===== src/rtl/wb_writer.sv =====
// rtl/wb_writer.sv - register-file write-back sequencer
// Queues ALU and load results in an in-order FIFO and drains one per cycle into the write port.
module wb_writer #(
  parameter int DATA_W = 16,
  parameter int ADDR_W = 4,
  parameter int DEPTH  = 4
) (
  input  logic                    clk,
  input  logic                    rst,
  input  logic                    alu_valid,
  input  logic [ADDR_W-1:0]       alu_dest,
  input  logic [DATA_W-1:0]       alu_data,
  output logic                    alu_ready,
  input  logic                    mem_valid,
  input  logic [ADDR_W-1:0]       mem_dest,
  input  logic [DATA_W-1:0]       mem_data,
  output logic                    mem_ready,
  input  logic                    hold,
  output logic                    write_en,
  output logic [ADDR_W-1:0]       write_dest,
  output logic [DATA_W-1:0]       write_val,
  input  logic [ADDR_W-1:0]       chk_a_addr,
  input  logic [ADDR_W-1:0]       chk_b_addr,
  output logic                    chk_a_pend,
  output logic                    chk_b_pend,
  output logic [$clog2(DEPTH):0]  count
);
  localparam int PTR_W = $clog2(DEPTH);
  localparam int CNT_W = PTR_W + 1;

  logic [ADDR_W-1:0] destMem [DEPTH];
  logic [DATA_W-1:0] dataMem [DEPTH];
  logic [PTR_W-1:0]  rdPtr;
  logic [PTR_W-1:0]  wrPtr;
  logic              space;
  logic              push;
  logic              pop;
  logic [ADDR_W-1:0] pushDest;
  logic [DATA_W-1:0] pushData;

  assign pop        = (count != '0) && !hold;
  assign write_en   = pop;
  assign write_dest = pop ? destMem[rdPtr] : '0;
  assign write_val  = pop ? dataMem[rdPtr] : '0;

  // A full FIFO still has room when its head leaves this cycle.
  assign space     = (count < CNT_W'(DEPTH)) || pop;
  assign mem_ready = space;
  assign alu_ready = space && !mem_valid;
  assign push      = (mem_valid && mem_ready) || (alu_valid && alu_ready);
  assign pushDest  = mem_valid ? mem_dest : alu_dest;
  assign pushData  = mem_valid ? mem_data : alu_data;

  always_ff @(posedge clk) begin
    if (rst) begin
      rdPtr <= '0;
      wrPtr <= '0;
      count <= '0;
    end else begin
      if (pop)
        rdPtr <= rdPtr + 1'b1;
      if (push)
        wrPtr <= wrPtr + 1'b1;
      count <= count + CNT_W'(push) - CNT_W'(pop);
    end
  end

  // Entry storage is intentionally left out of reset; occupancy alone defines validity.
  always_ff @(posedge clk) begin
    if (push) begin
      destMem[wrPtr] <= pushDest;
      dataMem[wrPtr] <= pushData;
    end
  end

  always_comb begin
    chk_a_pend = 1'b0;
    chk_b_pend = 1'b0;
    for (int i = 0; i < DEPTH; i++) begin
      if (CNT_W'(i) < count) begin
        if (destMem[rdPtr + PTR_W'(i)] == chk_a_addr)
          chk_a_pend = 1'b1;
        if (destMem[rdPtr + PTR_W'(i)] == chk_b_addr)
          chk_b_pend = 1'b1;
      end
    end
  end
endmodule


===== config.mk =====
export PLATFORM = ihp-sg13g2
export DESIGN_NAME = wb_writer
export DESIGN_NICKNAME = d
export VERILOG_FILES = /design/src/rtl/wb_writer.sv
export SDC_FILE = /design/constraint.sdc
export NUM_CORES = 1
export LEC_CHECK = 0
export ABC_CLOCK_PERIOD_IN_PS = 3300
export BUFFER_PORTS_ARGS = -buffer_cell sg13g2_buf_2
export CELL_PAD_IN_SITES_DETAIL_PLACEMENT = 2
export CELL_PAD_IN_SITES_GLOBAL_PLACEMENT = 2
export CORE_UTILIZATION = 44
export CTS_CLUSTER_SIZE = 7
export DETAILED_ROUTE_END_ITERATION = 8
export GPL_TIMING_DRIVEN = 0
export MAX_ROUTING_LAYER = Metal4
export PLACE_DENSITY = 0.91
export REMOVE_ABC_BUFFERS = 1
export SLEW_MARGIN = 5
export SYNTH_ARGS = -nofsm -noshare
export SYNTH_HDL_FRONTEND = slang
export SYNTH_SLANG_ARGS = --single-unit

===== constraint.sdc =====
create_clock -name clk -period 3.3 [get_ports clk]
set_input_delay 0.825 -clock clk [delete_from_list [all_inputs] [get_ports clk]]
set_output_delay 0.825 -clock clk [all_outputs]
set_load 0.02 [all_outputs]

==> results.txt, run 1 <==
The run finished, with violations left. The final reports fail on fanout limit. The worst-path maximum fanout is 8. After the last flow step, the layout net total stands at 725. The post-synthesis instance area is 9290 um^2.

The count of mapped cells out of synthesis came out at 470. The number of iterations in the first detailed-routing pass is 4. In the final timing run, aggregate negative setup slack is 0 ns. After detailed routing, the wire length on Metal2 is 13.8 mm. The worst slew slack as a fraction of its limit is 79.7%. The launch instance of the worst register-to-register path is count[2]$_SDFF_PP0_. The via count of the first global-routing pass is 4,569.

The number of hold violations in the final report is 0. The flow inserted 0 tap cells. Post-CTS timing repair inserted 0 buffers for setup. The number of antenna violations at the first check in global routing came out at 0. Of the cells placed in the final design, the portion with a size suffix greater than 1 is 21.4%. The via-per-instance ratio is 6.08. The maximum operating frequency is 333 MHz. After clock tree synthesis, the repair step resized 0 gates. The warning count from the yosys run came out at 1. The register bit total from synthesis is 89.

The clock network burns 25.8% of the power. The core footprint came out at 20,800 um^2. The number of setup violations in the final report is 0. In this run the core area contains 38 standard-cell rows. After layout, the worst path uses 91.1% of the clock period.

The post-detailed-route DRC marker count came out at 0. The power density normalized to cell area came out at 378 nW/um^2. The maximum resistive drop on vdd is 10,000 uV.

The layout-stage area growth over the synthesis result came out at 20.7%. The count of cell types in the netlist is 34. The dominant synthesized flop cell is dfrbpq_1.

The required time of the critical path came out at 2.47 ns. The slew at the pin with the worst max-slew slack came out at 0.510 ns. The power after layout is 4.24 mW. The classification of the worst-slack hold path is register to register. Summed over all nets, the half-perimeter wirelength after detailed placement is 16.4 mm.

The kind of end point of the critical path is an output pin. The clock drives 89 sinks. The number of buffers inserted by hold repair at cts came out at 0. The die area came out at 32,500 um^2. The clock passes through at most 2 buffers.

The net load switching power came out at 1.07 mW. Setup repair after global routing left no endpoint under its margin. The clock latency at the later pin of the worst-skew pair came out at 0.30 ns. The number of max-capacitance violations reported came out at 0. Wire segments on Metal3 add up to 9.04 mm in the final route. The register area share after synthesis is 46.9%. The root buffer cell chosen for the clock tree is buf_8. The footprint of the multi-input gates is 4320 um^2. The routed wire length per instance is 34.3 um.

The post-detailed-route count of antenna-violating nets is 0. The leakage power is 658 nW. The startpoint identified for the worst hold timing path is dataMem[3][10]$_DFFE_PP_.

The worst hold path terminates at dataMem[3][10]$_DFFE_PP_. The floorplan die height is 180 um. In this run the critical register-to-register path is captured at dataMem[3][6]$_DFFE_PP_. The max-fanout violation count is 1. The data arrival time at the worst-slack endpoint is 2.18 ns. The port buffer count is 80.

STA classifies the critical path startpoint as a register. 0 antenna diodes ended up in the layout. The die boundary width came out at 180 um. Counting instances, the worst hold path has a depth of 2.

The max-slew violation count is 0. The sequential cell area came out at 4360 um^2. In this run, the number of DRC markers left after iteration 0 of detailed routing was 175. The final routed wirelength across all metal layers is 23.2 mm. The time the worst path needs with I/O delays and setup is 3.01 ns. The effective utilization at floorplan is 44.6%. The total number of vias came out at 4,118. The setup slack of the worst register-to-register path came out at 1.45 ns. Fill cells in the final layout number 1,254. The clock skew is 0.0121 ns. TritonCTS built the clock tree.

The first-pass GRT wire length came out at 36.1 mm. The weighted congestion reported at the end of routability-driven placement came out at 0.649. The number of placed I/O pins is 81.

The number of buffers created by CTS came out at 17. Wire segments on Metal4 add up to 408 um in the final route. The setup path with the least slack is of type register to output pin.

Net switching is 25.2% of the power. The count of cells along the worst register-to-register path came out at 10. The overall fraction of global-route tracks in use is 13.7%. The sequential fraction of design power came out at 51.6%. The total overflow left after global routing is 0. Entering global routing, the biggest net connects 17 pins. The internal cell power came out at 3.17 mW.

The average instance in the mapped netlist occupies 19.8 um^2. The H-tree was split into 4 levels. The proportion of power drawn by combinational gates came out at 22.6%. The post-CTS clock slew at the launch and capture registers of the worst setup and hold paths is 0.03 ns.
-- logic make-up after synthesis --
| kind of cell | after synthesis | share of synthesized area [%] |
|---|---|---|
| other cells | 1 | 0.0781 |
| flops | 89 | 46.9 |
| mux | 33 | 13.3 |
| buf+inv | 38 | 6.52 |
| compound gates | 109 | 11.9 |
| xor+xnor | 37 | 5.78 |
| simple gates | 163 | 15.4 |
-- power groups by stage --
stage	clock [mW]	combinational, mW	sequential, mW
after floorplan	0	0.646	2.14
after global placement	0	0.813	2.19
after detailed placement	0	0.932	2.18
after CTS	1.10	0.962	2.18
after global routing	1.15	1.06	2.22
final	1.09	0.958	2.19
-- layout by cell type (no fill, tap or decap), drive strengths merged --
cell type	count
a22oi	1
nor2b	23
nand2	23
xnor2	21
o21ai	23
nand3	6
nor2	73
mux4	32
dfrbpq	89
nor3	8
tiehi	89
xor2	16
a21o	1
buf	148
or4	2
inv	9
a221oi	1
nand2b	1
and2	21
nor4	3
mux2	1
a21oi	83
nand3b	1
or2	2
-- per-layer routing --
layer | vias to the layer above | share of wire, % | track usage (%)
Metal1 | 2065 | - | -
Metal2 | 1986 | 59 | 27.2
Metal3 | 67 | 39 | 13.7
Metal4 | 0 | 1.8 | 0.220
Metal5 | - | 0 | -
-- layout make-up --
| class | instances | area share [%] |
|---|---|---|
| Multi-Input combinational cell | 342 | 38.5 |
| Timing Repair Buffer | 131 | 9.77 |
| Sequential cell | 89 | 38.9 |
| Clock buffer | 17 | 6.68 |
| Tie cell | 89 | 5.76 |
| Inverter | 2 | 0.0970 |
| Clock inverter | 7 | 0.340 |
-- sequential cells by signal (all words and copies together), names as in the netlist, named ones only --
| signal | flops |
|---|---|
| count | 3 |
| destMem | 16 |
| rdPtr | 2 |
| wrPtr | 2 |
| dataMem | 64 |
-- per-stage QoR --
step           worst slack [ns]  utilization [%]  cell area, um^2  hold slack (ns)  instances
3_5_place_dp              0.606             50.1            10400            0.278        653
4_1_cts                   0.247             53.9            11200            0.289        677
6_report                  0.294             53.9            11200            0.285        677
2_1_floorplan             0.930                -             9340            0.262        522
3_3_place_gp              0.310             48.3            10100            0.271        602
5_1_grt                   0.162             53.9            11200            0.298        677
-- synthesized netlist by cell type, types with 2 or more instances --
| cell type | n | area [um^2] |
|---|---|---|
| nand2_1 | 22 | 160 |
| buf_4 | 8 | 116 |
| nor4_1 | 2 | 21.8 |
| nand3_1 | 6 | 54.4 |
| buf_8 | 9 | 212 |
| or4_1 | 2 | 29.0 |
| xnor2_1 | 21 | 305 |
| a21oi_2 | 20 | 290 |
| o21ai_1 | 23 | 209 |
| buf_2 | 8 | 72.6 |
| nor3_1 | 7 | 63.5 |
| buf_16 | 3 | 136 |
| nor2b_1 | 23 | 209 |
| and2_1 | 21 | 191 |
| mux4_1 | 32 | 1220 |
| inv_1 | 2 | 10.9 |
| dfrbpq_1 | 89 | 4360 |
| nor2_2 | 24 | 261 |
| xor2_1 | 16 | 232 |
| buf_1 | 8 | 58.1 |
| a21oi_1 | 63 | 572 |
| nor2_1 | 49 | 356 |
-- worst max-delay path by stage --
stage | from | endpoint | slack [ns]
after global routing | register | chk_b_pend | 0.16
after CTS | register | chk_b_pend | 0.25
after global placement | mem_valid | dataMem[1][0]$_DFFE_PP_ | 0.31
final | register | chk_b_pend | 0.29
after floorplan | register | chk_a_pend | 0.93
after detailed placement | hold | write_val[13] | 0.61
-- worst max-delay path: stages, from the launching register on --
cell,delay (ns)
dfrbpq_1,0.19
buf_1,0.26
buf_1,0.47
mux4_1,0.41
xnor2_1,0.11
nand3_1,0.10
nor3_1,0.13
or4_1,0.11
buf_2,0.10
Note: power is estimated with default switching activity, not from simulation.
==> run 2, diff against run 1 <==
==> constraint.sdc (replaced) <==
create_clock -name clk -period 3.3 [get_ports clk]
set_input_delay 0.99 -clock clk [delete_from_list [all_inputs] [get_ports clk]]
set_output_delay 0.99 -clock clk [all_outputs]
set_load 0.02 [all_outputs]
==> run 2 against run 1 <==
The run still ends with fanout limit unresolved. Worst setup slack worse by 0.11 ns. Wire length hardly changed. Design area about the same. Power about the same. Non-clock buffer count stayed put. Sequential share of layout area is essentially flat. Maximum frequency shrank 3.5%. Sequential power about the same. Register-to-register slack worse by 0.02 ns. Final cell count is the same. Critical path type unchanged. Largest cell class unchanged. Highest routed layer unchanged.
==> results.txt, run 2 (synthesis gave the netlist of run 1 again) <==
On the critical path, the stage with the largest delay is an instance of buf_1. The run finished, with violations left. The largest registers in the layout are dataMem (64), destMem (16), count (3). The number of max-capacitance violations reported is 0 (unchanged). The number of filler instances in the final layout is 1,253 (-0.080%). The overall fraction of global-route tracks in use was 13.7% (unchanged). The proportion of power drawn by combinational gates is 22.6% (about the same). The number of hold violations in the final report came to 0 (unchanged). The maximum count of clock buffers along a single path is 2 (unchanged). The floorplan die height is 180 um (unchanged). The clock share of power came out at 25.8% (about the same). The clock skew came to 0.0116 ns (-0.000550 ns). The slew at the pin with the worst max-slew slack came to 0.483 ns (-0.0268 ns).

The routed wire length per instance is 34.3 um (about the same). The weighted congestion reported at the end of routability-driven placement came out at 0.649 (unchanged). The sequential fraction of design power came out at 51.6% (about the same). The clock sink count is 89 (unchanged). The finished layout cell area came to 11,200 um^2 (about the same).

The data arrival time at the worst-slack endpoint is 2.13 ns (-0.05 ns). Walking the worst path, the cells encountered are buf_1, buf_1, mux4_1, xnor2_1, nand3_1, nor3_1, or4_1, buf_2. The leakage power came out at 659 nW (about the same). The via count of the first global-routing pass came out at 4,569 (unchanged). The first-pass GRT wire length is 36.1 mm (unchanged).

The cell that appears most often on the critical path is buf_1. The number of DRC violations after detailed-routing iteration 0 was 179 (+2.3%). The final routed wirelength across all metal layers came to 23.2 mm (about the same). The final-layout setup total negative slack is 0 ns (unchanged).

The internal cell power is 3.17 mW (about the same). The switching part of the total is 25.2% (about the same). The total global routing overflow is 0 (unchanged). The number of antenna violations at the first check in global routing is 0 (unchanged). The H-tree depth reported by CTS came to 4 (unchanged). The classification of the worst-slack hold path is register to register.

The highest cell delay on the worst timing path is 0.45 ns (-0.02 ns). The share of the core filled with cells was 53.9% (about the same). The net load switching power came out at 1.07 mW (about the same). The post-layout net count came out at 725 (unchanged). The time the worst path needs with I/O delays and setup was 3.12 ns (+0.110 ns). The setup slack of the worst register-to-register path came to 1.43 ns (-0.02 ns). The antenna cell count came out at 0 (unchanged). The die boundary width came out at 180 um (unchanged). The worst slew slack as a fraction of its limit came out at 80.7% (+1.1 points).

The maximum resistive drop on vdd is 10,000 uV (about the same). Setup repair after global routing left no endpoint under its margin. The via-per-instance ratio came out at 6.05 (-0.51%).

The footprint of the multi-input gates came out at 4320 um^2 (unchanged). The sequential cell area is 4360 um^2 (unchanged). The max-fanout violation count came to 1 (unchanged).

The power density normalized to cell area is 378 nW/um^2 (about the same). STA classifies the critical path endpoint as an output pin. The final period utilization is 94.4% (+3.3 points). The post-detailed-route DRC marker count came out at 0 (unchanged). The port buffer count is 80 (unchanged). The pre-CTS setup slack is 0.276 ns (-0.330 ns). The master cell of the clock root buffer is buf_8. The critical path start-end classification is register to output pin. Leaving out fill and tap cells, the most frequent cells in the layout are dfrbpq_1 (89), tiehi (89), buf_2 (81).

The number of core rows is 38 (unchanged). The layout-stage area growth over the synthesis result was 20.8% (about the same). The pin count of the biggest net entering global routing is 17 (unchanged).

The setup fix buffers added after clock tree synthesis is 0 (unchanged). The number of placed I/O pins came out at 81 (unchanged). The total number of vias is 4,097 (-0.51%). The post-detailed-route count of antenna-violating nets is 0 (unchanged). dataMem holds more flip-flops than any other register.

The checks that failed: fanout limit. TritonCTS built the clock tree. The total buffers and inverters traversed by the critical path came out at 3 (unchanged). The post-CTS clock slew at the launch and capture registers of the worst setup and hold paths is 0.03 ns (about the same).

The tap cell instance count came out at 0 (unchanged). The HPWL after detailed placement came out at 16.4 mm (unchanged). The area after detailed placement is 10,400 um^2 (unchanged). STA classifies the critical path startpoint as a register. The number of flip-flops under the largest register name came out at 64 (unchanged). The worst-path maximum fanout is 8 (unchanged). The clock latency at the later pin of the worst-skew pair came out at 0.30 ns (about the same). The die area is 32,500 um^2 (unchanged).

The number of buffers created by CTS is 17 (unchanged). The core footprint came out at 20,800 um^2 (unchanged). The ratio of cells with drive above 1 in the final layout is 21.6% (+0.15 points).

The number of iterations in the first detailed-routing pass is 5 (+1). The required time of the critical path is 2.31 ns (-0.16 ns). The effective utilization at floorplan is 44.6% (unchanged).

The post-route worst setup slack came to 0.184 ns (-0.110 ns). The maximum operating frequency is 321 MHz (-3.5%). The max-slew violation count came out at 0 (unchanged).

Broken down by cell family, the worst path's largest delay share belongs to buffers and inverters. The number of setup violations in the final report came to 0 (unchanged).
## run 2: cell types whose count changed in the layout (fill, tap and decap cells not counted)
cell	delta
buf_2	+1
buf_1	-1
## run 2: cell type report
type / count / area share, %
clock buffers: 17 / 6.68
clock inverters: 7 / 0.340
inverters: 2 / 0.0970
multi-input cells: 342 / 38.5
flip-flops and latches: 89 / 38.9
tie cells: 89 / 5.76
repair buffers: 131 / 9.78
## run 2: per-stage QoR
| step | hold slack (ns) | power [mW] | cells |
|---|---|---|---|
| final | 0.285 | 4.24 | 677 |
| after global placement | 0.271 | 3.00 | 602 |
| after floorplan | 0.262 | 2.79 | 522 |
| after global routing | 0.298 | 4.42 | 677 |
| after detailed placement | 0.278 | 3.11 | 653 |
| after CTS | 0.289 | 4.25 | 677 |
## run 2: tightest hold or removal path: stages (launching register included)
cell	delay (ns)
dfrbpq_1	0.18
nand2_1	0.04
o21ai_1	0.04
## run 2: final timing paths
path	startpoint	endpoint	cells past startpoint
worst max-delay path	register	chk_b_pend	8
worst min-delay path	dataMem[3][10]$_DFFE_PP_	dataMem[3][10]$_DFFE_PP_	2
worst max register to register	count[2]$_SDFF_PP0_	dataMem[3][6]$_DFFE_PP_	10
worst min register to register	dataMem[3][10]$_DFFE_PP_	dataMem[3][10]$_DFFE_PP_	2
## run 2: routing by layer
layer | vias to the layer above | routed length [um] | track usage (%)
Metal1 | 2065 | - | -
Metal2 | 1969 | 13700 | 27.2
Metal3 | 63 | 9050 | 13.7
Metal4 | 0 | 431 | 0.220
Metal5 | - | 0 | -
## run 2: power by group through the flow
| stage | sequential (mW) | combinational, mW | clock (mW) |
|---|---|---|---|
| final | 2.19 | 0.957 | 1.09 |
| after global routing | 2.22 | 1.05 | 1.15 |
| after CTS | 2.18 | 0.962 | 1.10 |
| after detailed placement | 2.18 | 0.932 | 0 |
| after global placement | 2.19 | 0.813 | 0 |
| after floorplan | 2.14 | 0.646 | 0 |
## run 2: timing repair
action | in CTS | in global routing
hold buffers | 0 | 0
setup endpoints to repair | 0 | 1
gates resized for setup | 0 | 1
==> run 3, diff against run 2 <==
--- a/config.mk
+++ b/config.mk
@@ -9,12 +9,12 @@
 export BUFFER_PORTS_ARGS = -buffer_cell sg13g2_buf_2
 export CELL_PAD_IN_SITES_DETAIL_PLACEMENT = 2
 export CELL_PAD_IN_SITES_GLOBAL_PLACEMENT = 2
-export CORE_UTILIZATION = 44
-export CTS_CLUSTER_SIZE = 7
+export CORE_UTILIZATION = 30
+export CTS_CLUSTER_SIZE = 8
 export DETAILED_ROUTE_END_ITERATION = 8
 export GPL_TIMING_DRIVEN = 0
 export MAX_ROUTING_LAYER = Metal4
-export PLACE_DENSITY = 0.91
+export PLACE_DENSITY = 0.66
 export REMOVE_ABC_BUFFERS = 1
 export SLEW_MARGIN = 5
 export SYNTH_ARGS = -nofsm -noshare
==> run 3 against run 2 <==
The flow still finishes with violations (fanout limit). First-iteration DRC count decreased by 41%. Hold slack got worse by 0.00054 ns. Power decreased by 2.1%. Combinational power decreased by 4.2%. Critical path depth unchanged.
==> results.txt, run 3 (synthesis gave the netlist of run 1 again) <==
The flow ran to the end, but the final reports show violations. The checks that failed: fanout limit. The critical path start-end classification is register to output pin. The number of iterations in the first detailed-routing pass is 4 (-1). The total buffers and inverters traversed by the critical path came out at 3 (unchanged). The number of core rows came to 46 (+21%).

The floorplan die height is 211 um (+17%). The weighted congestion reported at the end of routability-driven placement was 0.643 (-0.88%). The number of flip-flops under the largest register name is 64 (unchanged). The overall fraction of global-route tracks in use is 8.91% (-4.8 points). The post-cts sizing count is 0 (unchanged). The time the worst path needs with I/O delays and setup came out at 3.09 ns (-0.0215 ns). The maximum resistive drop on vdd is 5170 uV (-48%).

The total number of vias is 3,841 (-6.2%). The effective utilization at floorplan was 30.4% (-14 points). The post-route worst setup slack is 0.205 ns (+0.0215 ns). The routed wire length per instance is 30.8 um (-10%). The clock latency at the later pin of the worst-skew pair is 0.30 ns (about the same). The highest cell delay on the worst timing path came out at 0.46 ns (about the same). The core footprint came out at 30,500 um^2 (+47%). The max-fanout violation count is 1 (unchanged). The post-detailed-route DRC marker count was 0 (unchanged). In the layout the commonest cells are dfrbpq_1 (89), tiehi (89), buf_2 (80). The worst-path maximum fanout is 8 (unchanged). The post-detailed-route count of antenna-violating nets came to 0 (unchanged).

The number of setup violations in the final report came to 0 (unchanged). TritonCTS built the clock tree. The leakage power came out at 1250 nW (+90%). The area after detailed placement is 10,400 um^2 (about the same). The via count of the first global-routing pass is 4,298 (-5.9%). The number of buffers inserted by hold repair at cts is 0 (unchanged).

The final-layout setup total negative slack came out at 0 ns (unchanged). The first-pass GRT wire length came out at 32.0 mm (-12%). The HPWL after detailed placement came out at 16.7 mm (+2.0%). The largest registers in the layout are dataMem (64), destMem (16), count (3).

The setup fix buffers added after clock tree synthesis was 0 (unchanged). The clock skew is 0.00382 ns (-0.00777 ns). The number of hold violations in the final report is 0 (unchanged).

The number of filler instances in the final layout is 2,076 (+66%). The tap cell instance count came out at 0 (unchanged). The total global routing overflow is 0 (unchanged). The H-tree depth reported by CTS came out at 4 (unchanged). The slowest stage of the critical path belongs to the cell buf_1. STA classifies the critical path endpoint as an output pin. The post-layout net count is 726 (+0.14%). The required time of the critical path came out at 2.31 ns (about the same). The power density normalized to cell area came out at 369 nW/um^2 (-2.2%). The final period utilization came to 93.8% (-0.65 points). The die boundary width is 211 um (+17%).

The pin count of the biggest net entering global routing is 17 (unchanged). The number of max-capacitance violations reported is 0 (unchanged). The antenna cell count came to 0 (unchanged). The final routed wirelength across all metal layers came out at 20.9 mm (-10%). The most frequent cell on the critical path is buf_1. The data arrival time at the worst-slack endpoint is 2.10 ns (-0.03 ns). The number of antenna violations at the first check in global routing is 0 (unchanged). The die area is 44,500 um^2 (+37%).

The layout-stage area growth over the synthesis result came out at 20.8% (about the same). dataMem holds more flip-flops than any other register. The clock sink count came out at 89 (unchanged). Setup repair after global routing left no endpoint under its margin.

The port buffer count came out at 80 (unchanged). The type of element launching the critical path is a register. The maximum count of clock buffers along a single path came out at 2 (unchanged). The post-CTS clock slew at the launch and capture registers of the worst setup and hold paths is 0.03 ns (about the same). The max-slew violation count is 0 (unchanged). The number of placed I/O pins came out at 81 (unchanged). On the critical path the largest part of the delay comes from buffers and inverters. The ratio of cells with drive above 1 in the final layout is 21.4% (-0.18 points). The footprint of the multi-input gates is 4320 um^2 (unchanged).

The pre-CTS setup slack is 0.0606 ns (-0.215 ns). The sequential cell area came out at 4360 um^2 (unchanged). CTS placed an instance of buf_8 at the clock tree root. The slew at the pin with the worst max-slew slack was 0.481 ns (-0.00179 ns). The maximum operating frequency is 323 MHz (+0.69%). The worst slew slack as a fraction of its limit is 80.8% (about the same).

The finished layout cell area is 11,200 um^2 (about the same). The critical path goes through buf_1, buf_1, mux4_1, xnor2_1, nand3_1, nor3_1, or4_1, buf_2. The via-per-instance ratio is 5.67 (-6.4%). The min-delay analysis places its worst path in the category register to register. The number of DRC violations after detailed-routing iteration 0 came out at 106 (-41%).

The number of buffers created by CTS is 17 (unchanged).
-- run 3: power by group --
part	internal [mW]	switching, mW
clock	0.731	0.346
sequential	1.98	0.172
combinational	0.456	0.461
total	3.17	0.979
-- run 3: through the flow --
stage	hold WS (ns)	total power [mW]	utilization, %	std cells
after detailed placement	0.279	3.10	34.2	654
after floorplan	0.262	2.79	-	522
after global routing	0.300	4.35	36.7	678
after global placement	0.272	3.02	32.9	602
after CTS	0.287	4.19	36.7	678
final	0.285	4.15	36.7	678
-- run 3: final timing paths --
| check | startpoint | slack [ns] | end | cells past startpoint |
|---|---|---|---|---|
| max | register | 0.21 | chk_a_pend | 8 |
| min | dataMem[3][4]$_DFFE_PP_ | 0.28 | dataMem[3][4]$_DFFE_PP_ | 2 |
| max reg2reg | count[2]$_SDFF_PP0_ | 1.62 | dataMem[1][4]$_DFFE_PP_ | 9 |
| min reg2reg | dataMem[3][4]$_DFFE_PP_ | 0.28 | dataMem[3][4]$_DFFE_PP_ | 2 |
-- run 3: worst min-delay path: cells and delay by family, from the launching register on --
kind	cells	cell delay, ns
simple gates	1	0.04
compound gates	1	0.04
flops	1	0.18
-- run 3: layout make-up --
cell class                      count  area share, %
Sequential cell                    89           38.8
Clock inverter                      7          0.339
Tie cell                           89           5.75
Multi-Input combinational cell    342           38.5
Inverter                            2         0.0970
Timing Repair Buffer              132           9.83
Clock buffer                       17           6.68
-- run 3: routing by layer --
metal	global-route usage [%]	wire length, um
Metal5	-	0
Metal4	0	101
Metal3	10.3	9110
Metal2	16.0	11700
